$ cat src/rtl/wdt_window.sv
// Windowed watchdog timer with CSR interface, pre-timeout interrupt and pulsed reset output.
// Optional early-kick window detection is compiled in with `define WDT_WINDOW_EN.
module wdt_window #(
  parameter int unsigned CNT_W           = 8,
  parameter int unsigned DEFAULT_TIMEOUT = 8'h3,
  parameter bit          DEFAULT_EN      = 1'b0,
  parameter int unsigned PULSE_TICKS     = 2
) (
  input  logic       clk,
  input  logic       rst,
  input  logic       ce,
  input  logic [4:0] csr_a,
  input  logic [7:0] csr_di,
  input  logic       csr_we,
  output logic [7:0] csr_do,
  output logic       wdt_out,
  output logic       force_recovery_mode,
  output logic       irq
);

  localparam logic [CNT_W-1:0] DefTimeout = CNT_W'(DEFAULT_TIMEOUT);
  localparam logic [CNT_W-1:0] DefLoad    = (DefTimeout == '0) ? CNT_W'(1) : DefTimeout;
  localparam logic [3:0]       PulseInit  = 4'(PULSE_TICKS);
  localparam logic [7:0]       KickKey    = 8'h6b;
`ifdef WDT_WINDOW_EN
  localparam logic [5:0]       CtrlMask   = 6'h3f;
`else
  localparam logic [5:0]       CtrlMask   = 6'h1f;
`endif

  localparam int unsigned CtrlEn    = 0;
  localparam int unsigned CtrlLock  = 1;
  localparam int unsigned CtrlOe    = 2;
  localparam int unsigned CtrlFrm   = 3;
  localparam int unsigned CtrlIrqEn = 4;
  localparam int unsigned CtrlWinEn = 5;

  localparam int unsigned StsPre     = 0;
  localparam int unsigned StsExpired = 1;
  localparam int unsigned StsEarly   = 2;

  typedef enum logic [1:0] {StIdle, StRun, StFire} state_e;
  localparam state_e StReset = DEFAULT_EN ? StRun : StIdle;

  state_e           state_q, state_d;
  logic [5:0]       ctrl_q, ctrl_d;
  logic [CNT_W-1:0] timeout_q, timeout_d;
  logic [7:0]       pretimeout_q, pretimeout_d;
  logic [2:0]       status_q, status_d;
  logic [CNT_W-1:0] cnt_q, cnt_d;
  logic [3:0]       pulse_q, pulse_d;
`ifdef WDT_WINDOW_EN
  logic [7:0]       window_q, window_d;
`endif

  logic             wr_ctrl, wr_timeout_lo, wr_timeout_hi, wr_pre, wr_status, kick, early;
  logic [CNT_W-1:0] reload_val, cnt_dec;
  logic [15:0]      timeout16, cnt16;

  // Once LOCK is set, CTRL is frozen until reset.
  assign wr_ctrl       = csr_we && (csr_a == 5'h0) && !ctrl_q[CtrlLock];
  assign kick          = csr_we && (csr_a == 5'h1) && (csr_di == KickKey);
  assign wr_timeout_lo = csr_we && (csr_a == 5'h2);
  assign wr_timeout_hi = csr_we && (csr_a == 5'h3) && (CNT_W > 8);
  assign wr_pre        = csr_we && (csr_a == 5'h6);
  assign wr_status     = csr_we && (csr_a == 5'h8);

  assign reload_val = (timeout_q == '0) ? CNT_W'(1) : timeout_q;
  assign cnt_dec    = cnt_q - CNT_W'(1);
  assign timeout16  = 16'(timeout_q);
  assign cnt16      = 16'(cnt_q);

`ifdef WDT_WINDOW_EN
  assign early = ctrl_q[CtrlWinEn] && (window_q != 8'h0) && (cnt_q > CNT_W'(window_q));
`else
  assign early = 1'b0;
`endif

  always_comb begin
    state_d      = state_q;
    ctrl_d       = ctrl_q;
    cnt_d        = cnt_q;
    pulse_d      = pulse_q;
    pretimeout_d = wr_pre ? csr_di : pretimeout_q;
    // Narrow builds truncate the high byte away, so HI writes vanish.
    timeout_d    = CNT_W'({wr_timeout_hi ? csr_di : timeout16[15:8],
                           wr_timeout_lo ? csr_di : timeout16[7:0]});
    status_d     = status_q & ~(wr_status ? csr_di[2:0] : 3'b000);
`ifdef WDT_WINDOW_EN
    window_d     = (csr_we && (csr_a == 5'h7)) ? csr_di : window_q;
`endif

    if (wr_ctrl) begin
      ctrl_d = csr_di[5:0] & CtrlMask;
      // EN is held while firing; the pulse always completes.
      if (state_q == StFire) ctrl_d[CtrlEn] = ctrl_q[CtrlEn];
    end

    case (state_q)
      StIdle: begin
        if (wr_ctrl && csr_di[CtrlEn]) begin
          state_d = StRun;
          cnt_d   = reload_val;
        end
      end
      StRun: begin
        if (wr_ctrl && !csr_di[CtrlEn]) begin
          state_d = StIdle;
        end else if (kick) begin
          if (early) begin
            state_d              = StFire;
            pulse_d              = PulseInit;
            status_d[StsExpired] = 1'b1;
            status_d[StsEarly]   = 1'b1;
          end else begin
            cnt_d = reload_val;
          end
        end else if (ce) begin
          if (cnt_q <= CNT_W'(1)) begin
            cnt_d                = '0;
            state_d              = StFire;
            pulse_d              = PulseInit;
            status_d[StsExpired] = 1'b1;
          end else begin
            cnt_d = cnt_dec;
            if ((pretimeout_q != 8'h0) && (cnt_dec == CNT_W'(pretimeout_q))) begin
              status_d[StsPre] = 1'b1;
            end
          end
        end
      end
      StFire: begin
        if (ce) begin
          if (pulse_q <= 4'd1) begin
            if (ctrl_q[CtrlLock]) begin
              state_d = StRun;
              cnt_d   = reload_val;
            end else begin
              state_d        = StIdle;
              ctrl_d[CtrlEn] = 1'b0;
            end
          end else begin
            pulse_d = pulse_q - 4'd1;
          end
        end
      end
      default: state_d = StIdle;
    endcase
  end

  always_ff @(posedge clk or posedge rst) begin
    if (rst) begin
      state_q      <= StReset;
      ctrl_q       <= {5'b0, DEFAULT_EN};
      timeout_q    <= DefTimeout;
      pretimeout_q <= 8'h0;
      status_q     <= 3'b000;
      cnt_q        <= DefLoad;
      pulse_q      <= 4'd0;
    end else begin
      state_q      <= state_d;
      ctrl_q       <= ctrl_d;
      timeout_q    <= timeout_d;
      pretimeout_q <= pretimeout_d;
      status_q     <= status_d;
      cnt_q        <= cnt_d;
      pulse_q      <= pulse_d;
    end
  end

`ifdef WDT_WINDOW_EN
  always_ff @(posedge clk or posedge rst) begin
    if (rst) window_q <= 8'h0;
    else     window_q <= window_d;
  end
`endif

  always_comb begin
    csr_do = 8'h00;
    case (csr_a)
      5'h0: csr_do = {2'b00, ctrl_q};
      5'h2: csr_do = timeout16[7:0];
      5'h3: csr_do = timeout16[15:8];
      5'h4: csr_do = cnt16[7:0];
      5'h5: csr_do = cnt16[15:8];
      5'h6: csr_do = pretimeout_q;
`ifdef WDT_WINDOW_EN
      5'h7: csr_do = window_q;
`endif
      5'h8: csr_do = {5'b00000, status_q};
      default: csr_do = 8'h00;
    endcase
  end

  // Outputs decode from reset-cleared flops, so rst drops them asynchronously.
  assign wdt_out             = (state_q == StFire) && ctrl_q[CtrlOe];
  assign force_recovery_mode = (state_q == StFire) && ctrl_q[CtrlOe] && ctrl_q[CtrlFrm];
  assign irq                 = status_q[StsPre] && ctrl_q[CtrlIrqEn];

endmodule

$ cat config.mk
export PLATFORM = asap7
export DESIGN_NAME = wdt_window
export DESIGN_NICKNAME = d
export VERILOG_FILES = /design/src/rtl/wdt_window.sv
export SDC_FILE = /design/constraint.sdc
export NUM_CORES = 1
export LEC_CHECK = 0
export ABC_AREA = 1
export BUFFER_PORTS_ARGS = -buffer_cell BUFx2_ASAP7_75t_R
export CAP_MARGIN = 20
export CORE_ASPECT_RATIO = 1.4
export CORE_MARGIN = 1
export CORE_UTILIZATION = 37
export CORNER = BC
export CTS_BUF_LIST = BUFx2_ASAP7_75t_R BUFx4_ASAP7_75t_R BUFx8_ASAP7_75t_R
export DETAILED_ROUTE_END_ITERATION = 12
export PLACE_DENSITY = 0.67
export SETUP_SLACK_MARGIN = 40.0
export SKIP_LAST_GASP = 1
export SLEW_MARGIN = 25
export SYNTH_ARGS = -nofsm -noshare
export SYNTH_HDL_FRONTEND = slang
export SYNTH_SLANG_ARGS = --single-unit
$ cat constraint.sdc
# times in ps, capacitances in fF
create_clock -name clk -period 292 [get_ports clk]
set_input_delay 29.2 -clock clk [delete_from_list [all_inputs] [get_ports clk]]
set_output_delay 29.2 -clock clk [all_outputs]
set_load 0.5 [all_outputs]
==> metrics.md, run 1 <==
| Metric | Value |
|---|---|
| CTS H-tree lvls | `2` |
| CTS Buffer Depth | `2` |
| Placeable Area | `122 sq um` |
| Post-synthesis sequential area ratio | `30.9%` |
| RSZ-0062 raised after global routing | `false` |
| Die Height | `15.3 microns` |
| Finish-stage setup viols | `0` |
| Vias/cell | `6.17` |
| Most common cell in the netlist | `NAND2x1` |
| Avg WL per Cell | `1.91 microns` |
| Leak pwr | `27.1 nW` |
| Final core occ | `a little over two fifths` |
| Clock sink total | `38` |
| Post-cts sizing count | `0` |
| Post-DP HPWL | `about 850 microns` |
| Via count | `3323` |
| Fin. Hold Viols | `0` |
| Critical Path Sink Type | `flip-flop` |
| Clock Latency Late Sink | `42 ps` |
| Final min period | `roughly 220 ps` |
| Switching Share | `51.6%` |
| Post-route ant nets | `0` |
| Synthesized area per cell | `0.125 sq um` |
| Worst endpoint required time | `roughly 320 ps` |
| Share of cells above drive strength 1 | `a little over a fifth` |
| Root Driver | `BUFx4` |
| PortBufs | `27` |
| Post-Syn Area | `46.6 sq um` |
| Synth area leaders | `DFFASRHQNx1 (31%), NAND2x1 (11%), NOR2x1 (8.4%)` |
| Clock transition at the registers of the reported paths | `18 ps` |
| M2 wire length | `around 340 microns` |
| Largest net degree at the start of global routing | `20` |
| GRT Total Usage | `approximately 7.5%` |
| TritonCTS Buffers | `5` |
| Power density cells | `23100 nW/um^2` |
| First-pass GRT wire length | `1640 microns` |
| Area growth syn-to-layout | `14.9%` |
| Max Clock Skew | `2.67 ps` |
| Maxcap violations | `0` |
| Relative slew slack | `67.0%` |
| Total Neg Setup Slack | `0 ps` |
| Post-Syn Instances | `373` |
| CTS tree | `built` |
| Die area | `176 sq um` |
| Crit path arrival time | `254 ps` |
| R2R Setup Slk | `67 ps` |
| Share of power burned in registers | `between 20% and 30%` |
| #FFs+latches synth | `38` |
| Grt ovf | `0` |
| Hold crit path type | `in -> reg` |
| Synth Flop Type | `DFFASRHQNx1` |
| DRT iter0 DRCs | `53` |
| Clock Power Share | `between 10% and 20%` |
| Worst slew pin tran | `106 ps` |
| M3 WL | `604 microns` |
| Starting Density | `38.1%` |
| Peak supply drop | `approximately 6300 uV` |
| Number of diodes | `0` |
| F_max | `4.45 GHz` |
| Ys async rst share | `100%` |
| CP Class | `reg -> reg` |
| M4 wire length | `about 70 microns` |
| Comb power frac | `63.9%` |
| DRT Wirelength | `1030 microns` |
| Die width | `11.5 microns` |
| Slew Viols, Final | `0` |
| Commonest cells post-synth | `NAND2x1 (56), INVx1 (51), NOR2x1 (45)` |
| Critical path peak fanout | `8` |
| Status | `finished clean` |
| NumNets Final | `460` |
| Row count | `48` |
| GPL Wtd Cong | `0.572` |
| Sw Pwr | `0.637 mW` |
| Cell Int Power | `0.598 mW` |
| DRT Pass-1 Iters | `2` |
| Biggest area consumer among synthesized cells | `DFFASRHQNx1` |
| Vias in the first global route | `~3100` |
| Drc violations | `0` |
| Tcrit/Tclk final | `between 70% and 80%` |
| Top cell type's share of synthesized area | `30.9%` |
| I/O pins | `28` |
| CP startpoint kind | `flip-flop` |
| Ys Warns | `1` |
| Yosys cell types | `37` |
## metal layers
| metal | global-route usage, % | vias up | share of wire [%] |
|---|---|---|---|
| M5 | 1.59 | 0 | 1.6 |
| M1 | - | 1307 | - |
| M4 | 1.45 | 16 | 6.7 |
| M7 | 0 | - | 0 |
| M3 | 18.0 | 163 | 59 |
| M6 | 0 | 0 | 0 |
| M2 | 14.5 | 1837 | 33 |
## worst max-delay path: stages (launching register included)
cell,delay (ps)
DFFASRHQNx1,67
INVx4,11
NOR2x2,19
INVx3,11
NOR2x2,14
INVx5,6
NAND2x2,19
INVx6,14
NAND2x2,24
NAND2x1,11
NAND2x1,11
## registers in the layout, summed over array words and instances (netlist names)
| signal | count |
|---|---|
| status_q | 3 |
| ctrl_q | 5 |
| timeout_q | 8 |
| cnt_q | 8 |
| state_q | 2 |
| pretimeout_q | 8 |
| pulse_q | 4 |
## area by class of cell
| cell class | instances | area [sq um] |
|---|---|---|
| clock buffers | 6 | 0.685 |
| tie cells | 38 | 1.66 |
| flip-flops and latches | 38 | 14.4 |
| clock inverters | 1 | 0.0729 |
| multi-input cells | 268 | 28.6 |
| repair buffers | 31 | 2.29 |
| fillers | 674 | 68.9 |
| inverters | 61 | 3.08 |
| well taps | 96 | 2.80 |
## cell usage in the layout, fill, tap and decap left out, types with 7 or more instances in the layout
| cell | synthesis | layout |
|---|---|---|
| XOR2x2 | 7 | 7 |
| AND3x1 | 15 | 15 |
| NAND2x1 | 56 | 56 |
| AND2x2 | 11 | 11 |
| DFFASRHQNx1 | 38 | 38 |
| OAI21x1 | 30 | 30 |
| TIEHIx1 | 1 | 38 |
| INVx1 | 51 | 51 |
| AOI21x1 | 17 | 17 |
| BUFx2 | 3 | 29 |
| NOR2x1 | 45 | 45 |
| NAND3x1 | 13 | 13 |
| NOR2x2 | 9 | 9 |
| AO21x1 | 25 | 25 |
| NAND2x2 | 7 | 7 |
## power groups by stage
stage	Sequential, mW	Clock, mW	Combinational, mW
6_report	0.321	0.125	0.789
5_1_grt	0.325	0.131	0.822
4_1_cts	0.321	0.127	0.788
3_5_place_dp	0.326	0	0.783
3_3_place_gp	0.324	0	0.780
2_1_floorplan	0.310	0	0.713
## path summary, 6_finish.rpt
path,from,cells after the start,to
max,state_q[0]$_DFFE_PP0P_,10,cnt_q[4]$_DFFE_PP0P_
min,csr_di[6],2,timeout_q[6]$_DFFE_PP0P_
max reg2reg,state_q[0]$_DFFE_PP0P_,10,cnt_q[4]$_DFFE_PP0P_
min reg2reg,status_q[2]$_DFF_PP0_,1,status_q[2]$_DFF_PP0_
max in group asynchronous,rst,4,cnt_q[0]$_DFFE_PP1P_
min in group asynchronous,rst,3,pulse_q[1]$_DFFE_PP0P_
## repair_timing
item	CTS	global route
hold buffers	1	1
setup buffers	0	0
setup endpoints to repair	0	0
hold endpoints to repair	1	2
## logic make-up (layout without fill, tap and decap cells)
| logic type | after synthesis | in the layout | synth area share [%] |
|---|---|---|---|
| AO/OA/AOI/OAI | 90 | 90 | 21.5 |
| XOR/XNOR | 9 | 9 | 3.10 |
| buffers and inverters | 66 | 99 | 7.69 |
| flip-flops | 38 | 38 | 30.9 |
| other | 1 | 38 | 0.0938 |
| AND/OR/NAND/NOR | 169 | 169 | 36.8 |
## metrics by stage
| step | total power [mW] | setup slack [ps] | std cells | hold WS (ps) | instance area (sq um) |
|---|---|---|---|---|---|
| global route | 1.28 | 60.0 | 539 | 2.47 | 53.6 |
| global placement | 1.10 | 72.8 | 530 | 37.2 | 52.7 |
| detailed placement | 1.11 | 70.5 | 530 | 37.8 | 52.7 |
| finish | 1.23 | 67.1 | 539 | 2.95 | 53.6 |
| CTS | 1.24 | 68.1 | 538 | 0.680 | 53.5 |
| floorplan | 1.02 | 87.7 | 410 | 24.5 | 48.2 |
No activity file was read; power rests on OpenSTA's default activity.
==> run 2, diff against run 1 <==
- ABC_AREA: 1 -> 0
- clock period: 292 -> 220 ps (I/O delays scaled with it)
==> run 2 against run 1 <==
  * Worst hold slack gained 0.56 ps
  * Synthesized area shrank 17%
  * Critical path depth decreased by 4
  * Setup slack got worse by 45 ps
  * Routed wire length fell by 14%
  * Combinational power shrank 9.3%
  * Count of clock-buffer cells in the layout fell by 1
  * Maximum frequency up 14%
  * Final cell count shrank 12%
  * Clock power is 22% higher
  * Global-route usage grew 0.052 points
  * First-iteration DRC count down 28%
==> metrics.md, run 2 <==
| Metric | Value |
|---|---|
| Die width | `10.6 microns (-7.5%)` |
| R2r worst-path depth | `6 (-4)` |
| Commonest cells post-synth | `INVx1 (41), DFFASRHQNx1 (38), NAND2x1 (30)` |
| Synth Flop Type | `DFFASRHQNx1` |
| Row count | `44 (-8.3%)` |
| Total Neg Setup Slack | `0 ps (unchanged)` |
| Largest net degree at the start of global routing | `21 (+5.0%)` |
| Ys async rst share | `100% (unchanged)` |
| Post-Syn Area | `38.6 sq um (-17%)` |
| First-pass GRT wire length | `1420 microns (-14%)` |
| CTS Buffer Depth | `2 (unchanged)` |
| M4 wire length | `49 microns (-29%)` |
| Grt ovf | `0 (unchanged)` |
| Fin. Hold Viols | `0 (unchanged)` |
| Die area | `150 sq um (-15%)` |
| #FFs+latches synth | `38 (unchanged)` |
| F_max | `5.06 GHz (+14%)` |
| Synthesized area per cell | `0.134 sq um (+7.6%)` |
| Relative slew slack | `57.8% (-9.1 points)` |
| Placeable Area | `102 sq um (-17%)` |
| Worst endpoint required time | `251 ps (-70 ps)` |
| Via count | `3101 (-6.7%)` |
| Top Registers | `cnt_q (8), pretimeout_q (8), timeout_q (8)` |
| NumNets Final | `403 (-12%)` |
| Hold EP | `status_q[2]$_DFF_PP0_` |
| CP Class | `reg -> reg` |
| Worst hold start | `csr_di[2]` |
| Slew Viols, Final | `0 (unchanged)` |
| Critical-path cell list | `BUFx6f > OR3x1 > OA211x2 > OA211x2 > NAND2x1 > AO32x2` |
| Status | `finished clean` |
| Tcrit/Tclk final | `89.9% (+13 points)` |
| Worst slew pin tran | `135 ps (+29.3 ps)` |
| Worst Hold Depth | `3 (+1)` |
| Top cell type's share of synthesized area | `37.3% (+6.4 points)` |
| Starting Density | `37.8% (-0.24 points)` |
| Power density cells | `26300 nW/um^2 (+14%)` |
| DRT iter0 DRCs | `38 (-28%)` |
| Maxcap violations | `0 (unchanged)` |
| TritonCTS Buffers | `5 (unchanged)` |
| Crit path arrival time | `229 ps (-25 ps)` |
| Finish-stage setup viols | `0 (unchanged)` |
| Post-route ant nets | `0 (unchanged)` |
| CTS tree | `built` |
| RR Endpoint | `pulse_q[2]$_DFFE_PP0P_` |
| Final min period | `198 ps (-27.2 ps)` |
| DRT Pass-1 Iters | `2 (unchanged)` |
| Vias/cell | `6.53 (+5.9%)` |
| Final core occ | `48.0% (+4.2 points)` |
| Top delay family on crit path | `compound AO/OA/AOI/OAI gates` |
| Drc violations | `0 (unchanged)` |
| Biggest area consumer among synthesized cells | `DFFASRHQNx1` |
| Post-DP HPWL | `681 microns (-20%)` |
| Critical path peak fanout | `8 (unchanged)` |
| Vias in the first global route | `2932 (-6.7%)` |
| Max Clock Skew | `2.54 ps (-0.126 ps)` |
| CP most frequent cell | `OA211x2` |
| Crit path buf inv count | `1 (-3)` |
| Worst stage delay on the critical path | `50 ps (-17 ps)` |
| Number of diodes | `0 (unchanged)` |
| GRT Total Usage | `7.51% (+0.052 points)` |
| Most common cell in the netlist | `INVx1` |
| GPL Wtd Cong | `0.554 (-3.2%)` |
| R2R Setup Slk | `22 ps (-45 ps)` |
| Clock Latency Late Sink | `43 ps (about the same)` |
| Share of cells above drive strength 1 | `41.9% (+21 points)` |
| Clock sink total | `38 (unchanged)` |
| Post-Syn Instances | `287 (-23%)` |
| Most common cell after layout, fill and taps aside | `BUFx3` |
| Synth area leaders | `DFFASRHQNx1 (37%), OA21x2 (6.9%), NAND2x1 (6.8%)` |
| Area growth syn-to-layout | `26.8%` |
| M3 WL | `504 microns (-17%)` |
| Most frequent cells in the layout | `BUFx3 (39), INVx1 (38), DFFASRHQNx1 (38), TIEHIx1 (38), BUFx2 (28)` |
| Die Height | `14.1 microns (-7.8%)` |
| Ys Warns | `1 (unchanged)` |
| Leak pwr | `27.6 nW (+1.9%)` |
| Yosys cell types | `36 (-2.7%)` |
| RSZ-0062 raised after global routing | `true` |
| Post-synthesis sequential area ratio | `37.3% (+6.4 points)` |
| Root Driver | `BUFx4` |
| Clock transition at the registers of the reported paths | `18 ps (about the same)` |
| CTS H-tree lvls | `2 (unchanged)` |
| PortBufs | `27 (unchanged)` |
| Critical Path Sink Type | `flip-flop` |
| CP startpoint kind | `flip-flop` |
| CP max stage cell | `DFFASRHQNx1` |
| Peak supply drop | `5330 uV (-15%)` |
| DRT Wirelength | `890 microns (-14%)` |
| Hold crit path type | `in -> reg` |
| Avg WL per Cell | `1.87 microns (-2.0%)` |
| M2 wire length | `308 microns (-9.4%)` |
| Start of the worst register-to-register path | `state_q[1]$_DFFE_PP0P_` |
| I/O pins | `28 (unchanged)` |
run 2: cell count changes after synthesis, moves of 10 or more:
cell	before	now
NAND3x1	13	1
AOI21x1	17	6
BUFx2	3	16
NOR2x1	45	11
NAND2x1	56	30
AO21x1	25	13
OA21x2	5	26
INVx1	51	41
OAI21x1	30	7
run 2: metrics by stage:
stage,hold slack [ps],cells,area (sq um),setup slack [ps],power [mW]
detailed placement,38.5,439,45.2,10.5,1.06
finish,3.51,475,48.9,22.3,1.28
CTS,0.301,468,47.9,24.3,1.26
floorplan,17.3,324,40.7,19.0,0.963
global route,2.56,475,48.9,18.4,1.33
global placement,37.2,439,45.2,11.5,1.05
run 2: tightest hold or removal path, cell delays in order:
cell	delay, ps
BUFx2	10
BUFx2	17
AOI21x1	9
run 2: layer usage:
layer / track usage, % / vias up / part of all wire (%)
M7: 0 / - / 0
M6: 0 / 0 / 0
M5: 2.32 / 0 / 3.1
M4: 1.51 / 22 / 5.5
M3: 17.7 / 142 / 57
M2: 14.5 / 1764 / 35
M1: - / 1173 / -
run 2: cells by family (layout without fill, tap and decap cells):
group	after synthesis	in the layout	synth area share (%)
AND/OR/NAND/NOR	93	93	22.8
AO/OA/AOI/OAI	83	83	26.0
buffers and inverters	59	122	8.43
flip-flops	38	38	37.3
XOR/XNOR	13	13	5.40
other	1	38	0.113
run 2: worst max-delay path by stage:
| stage | cells past startpoint | to | startpoint | slack (ps) |
|---|---|---|---|---|
| after floorplan | 8 | pulse_q[2]$_DFFE_PP0P_ | csr_a[4] | 19 |
| after CTS | 6 | pulse_q[2]$_DFFE_PP0P_ | state_q[1]$_DFFE_PP0P_ | 24 |
| final | 6 | pulse_q[2]$_DFFE_PP0P_ | state_q[1]$_DFFE_PP0P_ | 22 |
| after global placement | 7 | pulse_q[2]$_DFFE_PP0P_ | csr_a[2] | 11 |
| after global routing | 6 | pulse_q[2]$_DFFE_PP0P_ | state_q[1]$_DFFE_PP0P_ | 18 |
| after detailed placement | 7 | pulse_q[2]$_DFFE_PP0P_ | csr_a[2] | 11 |
run 2: power by group:
group,switching [mW],leakage (nW),internal [mW]
Sequential,0.0804,4.61,0.336
Combinational,0.307,22.5,0.408
Clock,0.0933,0.495,0.0599
run 2: final cells by class:
type                       instances  area, sq um
clock buffer                       5        0.510
timing repair buffer              73         6.33
sequential                        38         14.4
multi-input combinational        189         21.4
tap                               88         2.57
inverter                          41         1.84
clock inverter                     3        0.190
fill                             531         53.1
tie                               38         1.66
run 2: what timing repair did:
action / in CTS / in global routing
endpoints found under the setup margin: 21 / 23
pin swaps: 14 / 11
hold endpoints to repair: 16 / 1
hold buffers: 6 / 1
gates resized for setup: 5 / 13
setup buffers: 15 / 6
cloned: 0 / 0
==> run 3, diff against run 2 <==
- clock period: 220 -> 210 ps (I/O delays scaled with it)
==> run 3 against run 2 <==
  * Clock skew grew 0.066 ps
  * Flip-flop and latch count is the same
  * Critical endpoint is now status_q[0]$_DFF_PP0_
  * Global-route usage grew 0.42 points
  * Routed wire length grew 5.1%
  * Maximum frequency shrank 1.0%
  * Combinational power grew 10%
==> metrics.md, run 3 (same netlist as run 2, synthesis figures left out) <==
| Metric | Value |
|---|---|
| Status | `finished clean` |
| Die Height | `14.1 microns (unchanged)` |
| Finish-stage setup viols | `0 (unchanged)` |
| Share of power burned in registers | `31.5% (-0.9 points)` |
| Setup WS post-layout | `10.2 ps (-12.1 ps)` |
| Crit path launch | `cnt_q[2]$_DFFE_PP0P_` |
| Worst endpoint required time | `240 ps (-11 ps)` |
| Most common cell after layout, fill and taps aside | `BUFx3` |
| Worst slew pin tran | `90.5 ps (-44.5 ps)` |
| NumNets Final | `423 (+5.0%)` |
| Power density cells | `27200 nW/um^2 (+3.5%)` |
| CTS H-tree lvls | `2 (unchanged)` |
| GPL Wtd Cong | `0.608 (+9.8%)` |
| Leak pwr | `29.7 nW (+7.5%)` |
| Die width | `10.6 microns (unchanged)` |
| Die area | `150 sq um (unchanged)` |
| Starting Density | `37.8% (unchanged)` |
| Critical Path Sink Type | `flip-flop` |
| F_max | `5.00 GHz (-1.0%)` |
| Share of cells above drive strength 1 | `45.2% (+3.3 points)` |
| DRT iter0 DRCs | `81 (+110%)` |
| Worst hold start | `csr_di[2]` |
| DRT Wirelength | `935 microns (+5.1%)` |
| Row count | `44 (unchanged)` |
| Post-route ant nets | `0 (unchanged)` |
| Area growth syn-to-layout | `31.8%` |
| Relative slew slack | `71.7% (+14 points)` |
| Fillers | `553 (+4.1%)` |
| Clock Power Share | `11.5% (-0.4 points)` |
| Via count | `3196 (+3.1%)` |
| RR Endpoint | `status_q[0]$_DFF_PP0_` |
| CTS tree | `built` |
| Drc violations | `0 (unchanged)` |
| Hold crit path type | `in -> reg` |
| RSZ-0062 raised after global routing | `true` |
| Clock transition at the registers of the reported paths | `17 ps (about the same)` |
| Clock Latency Late Sink | `43 ps (about the same)` |
| Tcrit/Tclk final | `95.1% (+5.3 points)` |
| Sw Pwr | `0.517 mW (+7.6%)` |
| Start of the worst register-to-register path | `cnt_q[2]$_DFFE_PP0P_` |
| Post-route insts no fill | `495 (+4.2%)` |
| Slew Viols, Final | `0 (unchanged)` |
| TritonCTS Buffers | `5 (unchanged)` |
| Largest net degree at the start of global routing | `17 (-19%)` |
| I/O pins | `28 (unchanged)` |
| Worst slack at placement | `9.81 ps (-0.730 ps)` |
| Grt ovf | `0 (unchanged)` |
| Final min period | `200 ps (+2.08 ps)` |
| R2R Setup Slk | `10 ps (-12 ps)` |
| DRT Pass-1 Iters | `4 (+2)` |
| Critical path peak fanout | `4 (-4)` |
| Root Driver | `BUFx4` |
| Top Registers | `cnt_q (8), pretimeout_q (8), timeout_q (8)` |
| Vias/cell | `6.46 (-1.1%)` |
| Maxcap violations | `0 (unchanged)` |
| Avg WL per Cell | `1.89 microns (+0.81%)` |
| Max Clock Skew | `2.61 ps (+0.0661 ps)` |
| Peak supply drop | `6500 uV (+22%)` |
| PortBufs | `27 (unchanged)` |
| Placeable Area | `102 sq um (unchanged)` |
| Crit path arrival time | `230 ps (+2 ps)` |
| CP startpoint kind | `flip-flop` |
| Switching Share | `37.4% (about the same)` |
| Vias in the first global route | `2943 (+0.38%)` |
| First-pass GRT wire length | `1480 microns (+4.3%)` |
| Most frequent cells in the layout | `BUFx3 (58), DFFASRHQNx1 (38), TIEHIx1 (38)` |
| CP Class | `reg -> reg` |
| Clock sink total | `38 (unchanged)` |
| Number of diodes | `0 (unchanged)` |
| Cell Int Power | `0.865 mW (+7.6%)` |
| Total Neg Setup Slack | `0 ps (unchanged)` |
| CTS Buffer Depth | `2 (unchanged)` |
| Fin. Hold Viols | `0 (unchanged)` |
| DP Cell Count | `448 (+2.1%)` |
| Post-DP HPWL | `716 microns (+5.1%)` |
| GRT Total Usage | `7.93% (+0.42 points)` |
| R2r worst-path depth | `8 (+2)` |
| Comb power frac | `57.0% (+1.3 points)` |
| Setup crit end | `status_q[0]$_DFF_PP0_` |
| Min Hold Slack | `3.58 ps (+0.0747 ps)` |
-- run 3: changes by cell type in the layout (fill, tap and decap cells not counted), sizes merged --
cell	before	now
BUF	78	98
-- run 3: metrics by stage --
stage	cell area (sq um)	total power [mW]	util, %
2_1_floorplan	40.8	1.01	-
3_3_place_gp	46.0	1.12	45.1
3_5_place_dp	46.0	1.13	45.1
4_1_cts	49.6	1.36	48.6
5_1_grt	50.9	1.42	49.9
6_report	50.9	1.38	49.9
-- run 3: worst min-delay path by stage --
stage,endpoint,slack [ps],cells after the start
floorplan,status_q[2]$_DFF_PP0_,16,1
global placement,status_q[2]$_DFF_PP0_,37,1
detailed placement,status_q[2]$_DFF_PP0_,37,1
CTS,status_q[2]$_DFF_PP0_,3,3
global route,timeout_q[0]$_DFFE_PP1P_,4,3
finish,status_q[2]$_DFF_PP0_,4,3
-- run 3: routing by layer --
metal / vias to the layer above / wire (microns) / GRT usage [%]
M3: 168 / 516 / 18.2
M2: 1798 / 331 / 16.0
M5: 0 / 21 / 2.15
M7: - / 0 / 0
M4: 17 / 65 / 1.72
M6: 0 / 0 / 0
M1: 1213 / - / -
-- run 3: worst max-delay path: stages (launching register included) --
cell	delay, ps
DFFASRHQNx1	52
BUFx3	21
BUFx3	14
XNOR2x2	23
AND3x1	19
AO21x1	12
AND3x1	18
OA21x2	15
AO21x1	13
-- run 3: final cells by class --
type	count	area, sq um	share of cell area, %
Clock buffer	5	0.510	1.00
Clock inverter	3	0.190	0.373
Inverter	41	1.91	3.76
Multi-Input combinational cell	189	21.5	42.4
Sequential cell	38	14.4	28.3
Tap cell	88	2.57	5.05
Tie cell	38	1.66	3.27
Timing Repair Buffer	93	8.06	15.9
-- run 3: power groups by stage --
stage               Sequential [mW]  Clock (mW)  Combinational, mW
floorplan                     0.444           0              0.567
global placement              0.447           0              0.677
CTS                           0.436       0.160              0.764
finish                        0.435       0.158              0.788
detailed placement            0.448           0              0.680
global route                  0.440       0.168              0.814
-- run 3: timing repair --
action / in CTS / in global routing
setup buffers: 22 / 9
endpoints found under the hold margin: 21 / 0
pin swaps: 19 / 14
gates resized for setup: 13 / 12
setup endpoints to repair: 26 / 27
hold buffers: 8 / 0
